===== src/rtl/dice_roll_ctrl.sv =====
// dice_roll_ctrl: turns a raw push-button and a 1 kHz reference into a dice
// face. The face tumbles while the button is held, slows down after release,
// and then holds a final face of 1..6 with VALID raised.
// Everything runs on CLK50M. CLK1K is only sampled and edge-detected into a
// one-cycle tick, so it never clocks any flop.
`timescale 1ns/1ps
module dice_roll_ctrl #(
  parameter int unsigned DEBOUNCE_MS = 20,
  parameter int unsigned ROLL_MS     = 50,
  parameter int unsigned SETTLE_MS   = 500
) (
  input  logic       CLK50M,
  input  logic       RSTN,
  input  logic       CLK1K,
  input  logic       BTN,
  output logic [2:0] DICE,
  output logic       ROLLING,
  output logic       VALID
);

  // Terminal counts, written as "last value before the event fires".
  localparam logic [15:0] DEB_LAST    = 16'(DEBOUNCE_MS - 1);
  localparam logic [15:0] ROLL_LAST   = 16'(ROLL_MS - 1);
  localparam logic [15:0] SLOW_LAST   = 16'(2 * ROLL_MS - 1);
  localparam logic [15:0] SETTLE_LAST = 16'(SETTLE_MS - 1);

  typedef enum logic [1:0] {
    ST_IDLE,
    ST_ROLL,
    ST_SETTLE,
    ST_SHOW
  } state_t;

  // Synchronizers and edge detection
  logic        clk1k_s1_q, clk1k_s1_d;
  logic        clk1k_s2_q, clk1k_s2_d;
  logic        clk1k_dly_q, clk1k_dly_d;
  logic        btn_s1_q, btn_s1_d;
  logic        btn_s2_q, btn_s2_d;
  logic        tick;

  // Debounce
  logic        btn_db_q, btn_db_d;
  logic        btn_db_prev_q, btn_db_prev_d;
  logic [15:0] deb_cnt_q, deb_cnt_d;
  logic        press;
  logic        btn_release;

  // Free-running face source
  logic [2:0]  rng_q, rng_d;

  // Controller
  state_t      state_q, state_d;
  logic [15:0] ms_cnt_q, ms_cnt_d;
  logic [15:0] slow_cnt_q, slow_cnt_d;
  logic [2:0]  dice_q, dice_d;
  logic        rolling_q, rolling_d;
  logic        valid_q, valid_d;

  // Next values for the synchronizer chains; tick fires once per CLK1K rise.
  always_comb begin
    clk1k_s1_d  = CLK1K;
    clk1k_s2_d  = clk1k_s1_q;
    clk1k_dly_d = clk1k_s2_q;
    btn_s1_d    = BTN;
    btn_s2_d    = btn_s1_q;
    tick        = clk1k_s2_q & ~clk1k_dly_q;
  end

  // Synchronizer and delay flops.
  always_ff @(posedge CLK50M or negedge RSTN) begin
    if (!RSTN) begin
      clk1k_s1_q  <= 1'b0;
      clk1k_s2_q  <= 1'b0;
      clk1k_dly_q <= 1'b0;
      btn_s1_q    <= 1'b0;
      btn_s2_q    <= 1'b0;
    end else begin
      clk1k_s1_q  <= clk1k_s1_d;
      clk1k_s2_q  <= clk1k_s2_d;
      clk1k_dly_q <= clk1k_dly_d;
      btn_s1_q    <= btn_s1_d;
      btn_s2_q    <= btn_s2_d;
    end
  end

  // Debounced level flips only after DEBOUNCE_MS consecutive disagreeing ticks.
  always_comb begin
    btn_db_d      = btn_db_q;
    deb_cnt_d     = deb_cnt_q;
    btn_db_prev_d = btn_db_q;
    if (tick) begin
      if (btn_s2_q != btn_db_q) begin
        if (deb_cnt_q == DEB_LAST) begin
          btn_db_d  = ~btn_db_q;
          deb_cnt_d = '0;
        end else begin
          deb_cnt_d = deb_cnt_q + 16'd1;
        end
      end else begin
        deb_cnt_d = '0;
      end
    end
    press       = btn_db_q & ~btn_db_prev_q;
    btn_release = ~btn_db_q & btn_db_prev_q;
  end

  // Debounce state flops.
  always_ff @(posedge CLK50M or negedge RSTN) begin
    if (!RSTN) begin
      btn_db_q      <= 1'b0;
      btn_db_prev_q <= 1'b0;
      deb_cnt_q     <= '0;
    end else begin
      btn_db_q      <= btn_db_d;
      btn_db_prev_q <= btn_db_prev_d;
      deb_cnt_q     <= deb_cnt_d;
    end
  end

  // Face source cycles 1..6 every clock; any stray value recovers to 1.
  always_comb begin
    if ((rng_q >= 3'd6) || (rng_q == 3'd0)) begin
      rng_d = 3'd1;
    end else begin
      rng_d = rng_q + 3'd1;
    end
  end

  // Face source flop, starts at 1.
  always_ff @(posedge CLK50M or negedge RSTN) begin
    if (!RSTN) begin
      rng_q <= 3'd1;
    end else begin
      rng_q <= rng_d;
    end
  end

  // Controller next state, interval counters and registered output values.
  // slow_cnt tracks ms_cnt modulo 2*ROLL_MS without a divider; both start at
  // zero on SETTLE entry and advance on the same ticks.
  always_comb begin
    state_d    = state_q;
    ms_cnt_d   = tick ? (ms_cnt_q + 16'd1) : ms_cnt_q;
    slow_cnt_d = slow_cnt_q;
    dice_d     = dice_q;

    case (state_q)
      ST_IDLE: begin
        if (press) begin
          state_d = ST_ROLL;
          dice_d  = rng_q;
        end
      end

      ST_ROLL: begin
        if (btn_release) begin
          state_d = ST_SETTLE;
        end else if (tick && (ms_cnt_q == ROLL_LAST)) begin
          dice_d   = rng_q;
          ms_cnt_d = '0;
        end
      end

      ST_SETTLE: begin
        if (tick) begin
          if (ms_cnt_q == SETTLE_LAST) begin
            dice_d  = rng_q;
            state_d = ST_SHOW;
          end else if (slow_cnt_q == SLOW_LAST) begin
            dice_d = rng_q;
          end
          slow_cnt_d = (slow_cnt_q == SLOW_LAST) ? 16'd0 : (slow_cnt_q + 16'd1);
        end
      end

      ST_SHOW: begin
        if (press) begin
          state_d = ST_ROLL;
          dice_d  = rng_q;
        end
      end

      default: begin
        state_d = ST_IDLE;
      end
    endcase

    if (state_d != state_q) begin
      ms_cnt_d   = '0;
      slow_cnt_d = '0;
    end

    if (state_d == ST_IDLE) begin
      dice_d = 3'd0;
    end

    rolling_d = (state_d == ST_ROLL) || (state_d == ST_SETTLE);
    valid_d   = (state_d == ST_SHOW);
  end

  // Controller state and output registers.
  always_ff @(posedge CLK50M or negedge RSTN) begin
    if (!RSTN) begin
      state_q    <= ST_IDLE;
      ms_cnt_q   <= '0;
      slow_cnt_q <= '0;
      dice_q     <= 3'd0;
      rolling_q  <= 1'b0;
      valid_q    <= 1'b0;
    end else begin
      state_q    <= state_d;
      ms_cnt_q   <= ms_cnt_d;
      slow_cnt_q <= slow_cnt_d;
      dice_q     <= dice_d;
      rolling_q  <= rolling_d;
      valid_q    <= valid_d;
    end
  end

  assign DICE    = dice_q;
  assign ROLLING = rolling_q;
  assign VALID   = valid_q;

endmodule


===== config.mk =====
export PLATFORM = asap7
export DESIGN_NAME = dice_roll_ctrl
export DESIGN_NICKNAME = d
export VERILOG_FILES = /design/src/rtl/dice_roll_ctrl.sv
export SDC_FILE = /design/constraint.sdc
export NUM_CORES = 1
export LEC_CHECK = 0
export BUFFER_PORTS_ARGS = -buffer_cell BUFx4_ASAP7_75t_R
export CORE_MARGIN = 1.2
export CORE_UTILIZATION = 58
export CORNER = BC
export CTS_BUF_LIST = BUFx8_ASAP7_75t_R BUFx16f_ASAP7_75t_R
export CTS_CLUSTER_SIZE = 10
export DETAILED_ROUTE_END_ITERATION = 6
export PLACE_DENSITY = 0.77
export SYNTH_ARGS = -nofsm -noshare
export SYNTH_HDL_FRONTEND = slang
export SYNTH_SLANG_ARGS = --single-unit

===== constraint.sdc =====
# times in ps, capacitances in fF
create_clock -name CLK50M -period 260 [get_ports CLK50M]
set_input_delay 52 -clock CLK50M [delete_from_list [all_inputs] [get_ports CLK50M]]
set_output_delay 52 -clock CLK50M [all_outputs]
set_load 10 [all_outputs]

==> results of run 1 <==
[layer usage]
metal / vias to the layer above / track usage, % / routed length [µm]
M7: - / 0 / 0
M2: 1902 / 18.3 / 312
M3: 146 / 15.7 / 426
M4: 16 / 1.90 / 64
M6: 0 / 0 / 0
M1: 1278 / - / -
M5: 0 / 2.08 / 14
[path summary, 6_finish.rpt]
check | depth (start not counted) | start | endpoint | slack [ps]
worst min register to register | 1 | clk1k_s1_q | clk1k_dly_d | 31
worst min-delay path | 1 | BTN | btn_s1_q | 16
worst max-delay path | 6 | ms_cnt_q[1] | ms_cnt_q[14] | 17
worst max register to register | 6 | ms_cnt_q[1] | ms_cnt_q[14] | 17
min in group asynchronous | 1 | RSTN | slow_cnt_q[14] | 21
max in group asynchronous | 2 | RSTN | ms_cnt_q[5] | 180
[area by class of cell]
cell class	count	share of cell area, %
Tap cell	66	3.30
Clock buffer	10	3.00
Sequential cell	65	42.2
Clock inverter	6	0.850
Timing Repair Buffer	24	3.80
Inverter	28	2.10
Tie cell	65	4.87
Multi-Input combinational cell	229	39.8
[power by group through the flow]
stage	registers, W	clock network, W	logic (W)
6_report	0.000319	0.000340	0.000196
5_1_grt	0.000322	0.000355	0.000206
4_1_cts	0.000319	0.000343	0.000195
3_5_place_dp	0.000325	0	0.000194
3_3_place_gp	0.000323	0	0.000191
2_1_floorplan	0.000324	0	0.000164
[flip-flops by register name (all words and copies together), names as in the netlist]
register,cells
deb_cnt_q,16
ms_cnt_q,16
slow_cnt_q,16
DICE,3
rng_q,3
state_q,2
ROLLING,1
VALID,1
btn_db_prev_d,1
btn_db_prev_q,1
btn_s1_q,1
btn_s2_q,1
clk1k_dly_d,1
clk1k_dly_q,1
clk1k_s1_q,1
[synthesized netlist by cell type]
| master | count | area [µm²] |
|---|---|---|
| AND3x1 | 28 | 2.45 |
| NOR3x1 | 2 | 0.321 |
| BUFx3 | 1 | 0.0875 |
| OAI22x1 | 2 | 0.292 |
| NAND2x1 | 20 | 1.75 |
| OR3x1 | 22 | 1.92 |
| AOI21x1 | 3 | 0.350 |
| AND2x2 | 17 | 1.49 |
| NOR2x1 | 12 | 1.05 |
| DFFASRHQNx1 | 65 | 24.6 |
| AO21x1 | 17 | 1.49 |
| BUFx6f | 2 | 0.292 |
| OR2x2 | 11 | 0.962 |
| AOI211x1 | 1 | 0.175 |
| BUFx2 | 7 | 0.510 |
| TIEHIx1 | 1 | 0.0437 |
| OAI21x1 | 21 | 2.45 |
| OR4x1 | 10 | 1.02 |
| OR5x1 | 4 | 0.467 |
| OA211x2 | 4 | 0.467 |
| OA21x2 | 21 | 2.14 |
| AND2x4 | 1 | 0.146 |
| AND4x1 | 11 | 1.12 |
| AND3x2 | 1 | 0.102 |
| AO32x1 | 2 | 0.233 |
| INVx1 | 28 | 1.22 |
| AND5x1 | 4 | 0.467 |
| XNOR2x2 | 2 | 0.321 |
| MAJx2 | 1 | 0.131 |
| XOR2x2 | 12 | 1.92 |
[worst max-delay path, stage by stage (launching register included)]
cell and delay (ps):
DFFASRHQNx1 51, OR2x2 25, OR5x1 36, OR5x1 44, OR3x1 32, XOR2x2 29, AND2x4 13
[logic make-up after synthesis]
| kind of cell | after synthesis |
|---|---|
| simple gates | 143 |
| compound gates | 71 |
| flops | 65 |
| buf+inv | 38 |
| xor+xnor | 14 |
| fa+ha+maj | 1 |
| other cells | 1 |
[through the flow]
stage / std cells / total power (W) / hold slack (ps) / area, µm² / util [%]
final: 493 / 0.000855 / 15.7 / 58.3 / 70.9
after global routing: 493 / 0.000882 / 14.3 / 58.3 / 70.9
after CTS: 493 / 0.000857 / 15.7 / 58.3 / 70.9
after detailed placement: 477 / 0.000518 / 31.8 / 56.1 / 68.2
after global placement: 477 / 0.000514 / 31.1 / 56.1 / 68.2
after floorplan: 397 / 0.000488 / 26.2 / 52.8 / -
==> reports/qor.yml, run 1 <==
outcome:
  run_status: "finished, final reports clean"
synth:
  ys_types: 30
  ys_ff_latch: 65
  synth_compound_area_share_pct: 15.2
  synth_comb_area_leader: "simple AND/OR/NAND/NOR gates"
  synthSimpleGateAreaFrac_pct: 26.5
  netlist_area_um2: 50.0
  synth_xor_area_share_pct: 4.49
  synth_cells: 333
  yosysWarnings: 1
  synthAdderAreaFrac_pct: 0.262
  synth.avg_cell_area_um2: 0.150
  yosysSeqAreaShare_pct: 49.2
setup_path:
  arrival_ps: 270
  path_class: "reg -> reg"
  start_kind: "register"
  crit_path_end_kind: "register"
  required_ps: 287
  path_max_fanout: 4
grt:
  grt_pass1_vias: 3127
  grt_overflow: 0
  grt_max_degree: 49
  grt_pass1_wl_um: 1400
  grt_use_total_pct: 7.75
power_and_ir_drop:
  pwr-share-comb_pct: 22.9
  intPower_w: 0.000560
  switching_share_pct: 34.5
  irDropWorstVdd_mv: 4.90
  netSwitchingPower_w: 0.000295
  pwr_density_cell_nw_per_um2: 14700
  p_leak_nw: 28.9
  pwr-share-clk_pct: 39.7
  power_frac_seq_pct: 37.3
final_layout:
  nFillCells: 451
  syn_to_final_growth_pct: 16.6
  seqCellArea_um2: 24.6
  multi_input_area_um2: 23.2
  antennaDiodeCount: 0
  final_layout_size_suffix_gt1_share_pct: 25.8
  nNetsFinal: 426
  final_cell_mix: "DFFASRHQNx1 (65), TIEHIx1 (65), INVx1 (28), AND3x1 (28), OR3x1 (22)"
route:
  ant_nets: 0
  avgRoutedWirePerCell_um: 1.66
  post-route-drc-count: 0
  drt_iter0_markers: 92
  wl_um: 817
  dr_total_vias: 3342
  firstDrtPassIters: 4
  vias_per_cell: 6.78
timing:
  setup_viol: 0
  timing.fmax_mhz: 4110
  period_minus_slack_ps: 243
  finalHoldViolations: 0
  period_share_pct: 93.6
  layout_setup_ws_ps: 16.7
  fin_skew_ps: 2.44
  slew_violations: 0
  finalSetupTns_ps: 0
  max_slew_margin_pct: 63.0
  rsz0062_at_grt: "false"
  tightest_slew_ps: 118
clock_tree:
  clock_latency_ps: 40
  cts_buffers: 9
  cts_tree: "done"
  clk_pin_slew_worst_paths_ps: 12
  clk_path_buf_depth: 2
  cts_setup_buffers: 0
  cts_root_buf: "BUFx8"
  cts.htree.levels: 3
  cts_sinks: 65
  cts_hold_buf: 0
  ctsResizeCount: 0
floorplanning:
  io_pins: 9
  die_h_um: 11.7
  die-width_um: 11.7
  core-area_um2: 82.3
  initial_utilization_pct: 60.8
  fp.dieArea_um2: 137
  fp-row-count: 33
worst_hold_path:
  hold_class: "in -> reg"
place:
  post-dp-hpwl_um: 588
  place_ws_ps: 19.8
  gp_congestion: 0.574
  port_buffers: 8
job:
  maxCapViolations: 0
No activity file was read; power rests on OpenSTA's default activity.
==> inputs of run 2 (changes only) <==
Settings changed: CORE_ASPECT_RATIO set to 1.25, RECOVER_POWER set to 100.
==> run 2 against run 1 <==
Against the previous run: final cell count is 1.2% higher; count of clock-buffer cells in the layout is 1 lower; first-iteration DRC count is 21% higher; setup slack worse by 1.1 ps; hold slack worse by 1.7 ps; utilization is 0.81 points lower; die area is 0.20% higher; non-clock buffer count is 2 lower; global-route usage hardly changed; via count is 1.1% lower; fmax is 0.45% lower; routed wire length is 2.9% lower.
==> reports/qor.yml, run 2 (synthesis gave the netlist of run 1 again) <==
clock_tree:
  cts.htree.levels: 3  # unchanged
  clk_path_buf_depth: 2  # unchanged
  cts_sinks: 65  # unchanged
  cts_tree: "done"
  cts_root_buf: "BUFx8"
  cts_setup_buffers: 0  # unchanged
  ctsResizeCount: 0  # unchanged
  cts_buffers: 9  # unchanged
  clock_latency_ps: 42  # +2 ps
  cts_hold_buf: 0  # unchanged
  clk_pin_slew_worst_paths_ps: 11  # about the same
final_layout:
  multi_input_area_um2: 23.2  # unchanged
  reg_top3: "deb_cnt_q (16), ms_cnt_q (16), slow_cnt_q (16)"
  final_cell_mix: "DFFASRHQNx1 (65), TIEHIx1 (65), INVx1 (32)"
  final_layout_size_suffix_gt1_share_pct: 24.5  # -1.3 points
  fin_area_um2: 57.9  # -0.82%
  antennaDiodeCount: 0  # unchanged
  seqCellArea_um2: 24.6  # unchanged
  nNetsFinal: 424  # -0.47%
  syn_to_final_growth_pct: 15.6
  nFillCells: 443  # -1.8%
timing:
  fin_skew_ps: 3.89  # +1.45 ps
  finalHoldViolations: 0  # unchanged
  setup_viol: 0  # unchanged
  period_minus_slack_ps: 244  # +1.10 ps
  slew_violations: 0  # unchanged
  tightest_slew_ps: 209  # +91.0 ps
  period_share_pct: 94.0  # +0.42 points
  timing.fmax_mhz: 4090  # -0.45%
  finalSetupTns_ps: 0  # unchanged
  rsz0062_at_grt: "false"
  max_slew_margin_pct: 34.6  # -28 points
grt:
  grt_pass1_wl_um: 1370  # -2.6%
  grt_use_total_pct: 7.74  # -0.0088 points
  grt_pass1_vias: 3141  # +0.45%
  grt_max_degree: 66  # +35%
  grt_overflow: 0  # unchanged
route:
  drt_iter0_markers: 111  # +21%
  wl_um: 793  # -2.9%
  post-route-drc-count: 0  # unchanged
  ant_nets: 0  # unchanged
  avgRoutedWirePerCell_um: 1.59  # -4.1%
  vias_per_cell: 6.62  # -2.3%
  firstDrtPassIters: 3  # -1
  dr_total_vias: 3304  # -1.1%
floorplanning:
  io_pins: 9  # unchanged
  fp-row-count: 37  # +12%
  core-area_um2: 82.5  # +0.32%
  die-width_um: 10.7  # -8.4%
  fp.dieArea_um2: 137  # +0.20%
  initial_utilization_pct: 60.6  # -0.19 points
  die_h_um: 12.8  # +9.4%
job:
  maxCapViolations: 0  # unchanged
setup_path:
  path_class: "reg -> reg"
  crit_path_end_kind: "register"
  path_max_fanout: 6  # +2
  required_ps: 288  # about the same
  reg2regPathDepth: 6  # unchanged
  start_kind: "register"
  arrival_ps: 273  # +2 ps
worst_hold_path:
  hold_depth: 1  # unchanged
  hold_class: "in -> reg"
place:
  placed_cell_area_um2: 56.1  # +0.10%
  port_buffers: 8  # unchanged
  post-dp-hpwl_um: 562  # -4.5%
  gp_congestion: 0.538  # -6.2%
power_and_ir_drop:
  p_leak_nw: 27.8  # -3.8%
  pwr_density_cell_nw_per_um2: 14200  # -3.2%
  irDropWorstVdd_mv: 4.28  # -13%
outcome:
  run_status: "finished, final reports clean"
run 2: cell types whose count changed in the layout (fill, tap and decap cells not counted):
cell,previous run,this run
BUFx2,0,11
BUFx3,16,9
BUFx4,8,2
INVx1,28,32
INVx4,3,0
BUFx8,10,9
INVx3,1,2
INVx5,1,0
run 2: area by class of cell:
class                   count  share of cell area [%]
flip-flops and latches     65                    42.6
multi-input cells         229                    40.2
tie cells                  65                    4.91
well taps                  74                    3.73
repair buffers             22                    3.10
clock buffers               9                    2.72
inverters                  28                    2.12
clock inverters             7                   0.655
run 2: per-stage QoR:
step / setup slack (ps) / std cells / util (%) / power (W) / hold WS (ps)
floorplan: 15.1 / 397 / - / 0.000488 / 26.2
global placement: 20.7 / 483 / 68.0 / 0.000521 / 31.0
detailed placement: 18.3 / 483 / 68.0 / 0.000525 / 32.1
CTS: 16.7 / 499 / 70.4 / 0.000826 / 15.2
global route: 10.6 / 499 / 70.1 / 0.000848 / 13.4
finish: 15.6 / 499 / 70.1 / 0.000821 / 13.9
run 2: critical path, stage by stage (launching register included):
cell and delay [ps]:
DFFASRHQNx1 48, OR2x2 25, OR5x1 46, OR5x1 39, OR3x1 30, XOR2x2 29
AND2x4 13
run 2: report_power, final:
part           switching (W)  internal (W)  total (W)
Sequential         0.0000308      0.000284   0.000315
Combinational       0.000111     0.0000924   0.000204
Clock               0.000138      0.000164   0.000302
Total               0.000280      0.000540   0.000821
run 2: worst paths after layout:
kind	startpoint	to	slack, ps
min reg2reg	btn_s1_q	btn_s2_q	31
max	ms_cnt_q[0]	ms_cnt_q[14]	16
min	CLK1K	clk1k_s1_q	14
min in group asynchronous	RSTN	rng_q[2]	54
max reg2reg	ms_cnt_q[0]	ms_cnt_q[14]	16
max in group asynchronous	RSTN	rng_q[0]	139
run 2: metal layers:
layer | track usage [%] | vias to the layer above | part of all wire, % | wire length [µm]
M4 | 2.07 | 25 | 5.9 | 47
M7 | 0 | - | 0 | 0
M1 | - | 1274 | - | -
M5 | 3.22 | 0 | 3.0 | 24
M6 | 0 | 0 | 0 | 0
M2 | 16.2 | 1879 | 36 | 289
M3 | 16.4 | 126 | 54 | 432
==> inputs of run 3 (changes only) <==
Settings changed: ABC_AREA set to 1.
==> run 3 against run 2 <==
Against the previous run: sequential power up 7.6%; utilization fell by 2.7 points; fmax increased by 1.2%; largest cell class is now multi-input combinational cells.
==> reports/qor.yml, run 3 <==
clock_tree:
  clock_latency_ps: 42  # about the same
  clk_path_buf_depth: 2  # unchanged
  clk_pin_slew_worst_paths_ps: 13  # about the same
  cts_root_buf: "BUFx8"
  cts_tree: "done"
  cts_setup_buffers: 0  # unchanged
  cts_buffers: 9  # unchanged
  cts.htree.levels: 3  # unchanged
  cts_hold_buf: 0  # unchanged
  cts_sinks: 65  # unchanged
  ctsResizeCount: 0  # unchanged
final_layout:
  seqCellArea_um2: 24.6  # unchanged
  final_cell_mix: "NAND2x1 (75), DFFASRHQNx1 (65), TIEHIx1 (65), INVx1 (65), NOR2x1 (62)"
  reg_top3: "deb_cnt_q (16), ms_cnt_q (16), slow_cnt_q (16)"
  multi_input_area_um2: 29.9  # +29%
  nFillCells: 548  # +24%
  final_layout_size_suffix_gt1_share_pct: 15.0  # -9.4 points
  antennaDiodeCount: 0  # unchanged
  syn_to_final_growth_pct: 13.8
  final_common_cell: "NAND2x1"
  nNetsFinal: 524  # +24%
route:
  wl_m4_um: 51  # +8.5%
  post-route-drc-count: 0  # unchanged
  dr_total_vias: 3691  # +12%
  firstDrtPassIters: 4  # +1
  m3_length_um: 524  # +21%
  vias_per_cell: 6.08  # -8.2%
  drt_iter0_markers: 73  # -34%
  avgRoutedWirePerCell_um: 1.55  # -2.3%
  wl_m2_um: 344  # +19%
  ant_nets: 0  # unchanged
  wl_um: 942  # +19%
synth:
  yosysWarnings: 1  # unchanged
  synth_cells: 435  # +31%
  synth_most_common_cell: "NAND2x1"
  synth_common_cells: "NAND2x1 (74), DFFASRHQNx1 (65), INVx1 (64)"
  synth-main-ff-cell: "DFFASRHQNx1"
  synth_top_cell_area_share_pct: 42.2  # -7.1 points
  postSynth.asyncResetShare_pct: 100  # unchanged
  ys_types: 30  # unchanged
  yosysSeqAreaShare_pct: 42.2  # -7.1 points
  synth.avg_cell_area_um2: 0.134  # -11%
  netlist_area_um2: 58.4  # +17%
  ys_ff_latch: 65  # unchanged
  synth_largest_area_cell: "DFFASRHQNx1"
  synthTopCellsByArea: "DFFASRHQNx1 (42%), NAND2x1 (11%), NOR2x1 (9.3%)"
timing:
  max_slew_margin_pct: 41.1  # +6.5 points
  setup_viol: 0  # unchanged
  rsz0062_at_grt: "false"
  finalHoldViolations: 0  # unchanged
  tightest_slew_ps: 188  # -20.9 ps
  timing.fmax_mhz: 4140  # +1.2%
  period_share_pct: 92.9  # -1.1 points
  whs_ps: 13.4  # -0.483 ps
  fin_skew_ps: 3.33  # -0.555 ps
  slew_violations: 0  # unchanged
  period_minus_slack_ps: 242  # -2.86 ps
  finalSetupTns_ps: 0  # unchanged
floorplanning:
  die-width_um: 11.4  # +6.2%
  io_pins: 9  # unchanged
  initial_utilization_pct: 59.2  # -1.4 points
  core-area_um2: 98.6  # +20%
  fp-row-count: 41  # +11%
  die_h_um: 13.6  # +6.5%
  fp.dieArea_um2: 155  # +13%
grt:
  grt_use_total_pct: 8.26  # +0.51 points
  grt_pass1_wl_um: 1650  # +20%
  grt_pass1_vias: 3642  # +16%
  grt_max_degree: 57  # -14%
  grt_overflow: 0  # unchanged
setup_path:
  start_kind: "register"
  crit_path_top_delay_cell: "DFFASRHQNx1"
  path_class: "reg -> reg"
  arrival_ps: 269  # -4 ps
  required_ps: 287  # about the same
  cpPeakStageDelay_ps: 50  # +3 ps
  path_cells: "INVx1, NOR2x1, NAND2x1, OAI21x1, AOI21x1, BUFx2, AND3x1"
  crit_path_end_kind: "register"
  path_max_fanout: 10  # +4
place:
  post-dp-hpwl_um: 706  # +26%
  gp_congestion: 0.527  # -1.9%
  port_buffers: 8  # unchanged
power_and_ir_drop:
  p_leak_nw: 31.8  # +14%
  irDropWorstVdd_mv: 5.04  # +18%
  pwr_density_cell_nw_per_um2: 15300  # +7.6%
worst_hold_path:
  hold_class: "in -> reg"
job:
  maxCapViolations: 0  # unchanged
outcome:
  run_status: "finished, final reports clean"
-- run 3: cell types whose count changed after synthesis, sizes merged, moves of 11 or more --
cell	change
INV	+41
NOR2	+51
AOI21	+11
NAND3	+16
OR3	-20
OA21	-14
NAND2	+55
-- run 3: worst max-delay path, delay by kind of cell (launching register included) --
family,cells,cell delay [ps]
AND/OR/NAND/NOR,3,81
buffers and inverters,2,51
flip-flops,1,50
AO/OA/AOI/OAI,2,40
-- run 3: path summary, 6_finish.rpt --
check	start	end	slack (ps)	depth (start not counted)
setup reg to reg	state_q[0]	slow_cnt_q[7]	18	7
setup / recovery	state_q[0]	slow_cnt_q[7]	18	7
min in group asynchronous	RSTN	deb_cnt_q[6]	50	1
hold / removal	BTN	btn_s1_q	13	1
max in group asynchronous	RSTN	btn_db_prev_d	132	2
hold reg to reg	btn_s1_q	btn_s2_q	32	1
-- run 3: layer usage --
metal / vias to the layer above / global-route usage (%) / part of all wire [%]
M7: - / 0 / 0
M6: 0 / 0 / 0
M5: 2 / 2.56 / 2.2
M4: 16 / 1.96 / 5.4
M3: 121 / 18.2 / 56
M2: 2072 / 17.3 / 37
M1: 1480 / - / -
-- run 3: metrics by stage --
step | util, % | power, W | area [µm²] | cells | setup WS [ps]
floorplan | - | 0.000634 | 61.2 | 499 | 34.0
global placement | 65.5 | 0.000688 | 64.6 | 591 | 33.6
detailed placement | 65.5 | 0.000692 | 64.6 | 591 | 29.0
CTS | 67.7 | 0.00103 | 66.8 | 607 | 26.1
global route | 67.4 | 0.00105 | 66.5 | 607 | 9.97
finish | 67.4 | 0.00101 | 66.5 | 607 | 18.4
-- run 3: logic make-up after synthesis --
kind of cell	share of synthesized area [%]
AND/OR/NAND/NOR	36.6
buffers and inverters	6.39
flip-flops	42.2
AO/OA/AOI/OAI	11.5
XOR/XNOR	3.29
other	0.0749
-- run 3: final cells by class --
cell class	instances	share of cell area, %
multi-input cells	293	45.1
clock buffers	9	2.37
flip-flops and latches	65	37.1
tie cells	65	4.28
clock inverters	7	0.965
inverters	69	4.65
well taps	82	3.60
repair buffers	17	2.02
-- run 3: where the power goes --
group	total (W)	internal, W	switching, W
registers	0.000339	0.000301	0.0000379
logic	0.000335	0.000110	0.000225
clock network	0.000341	0.000173	0.000167
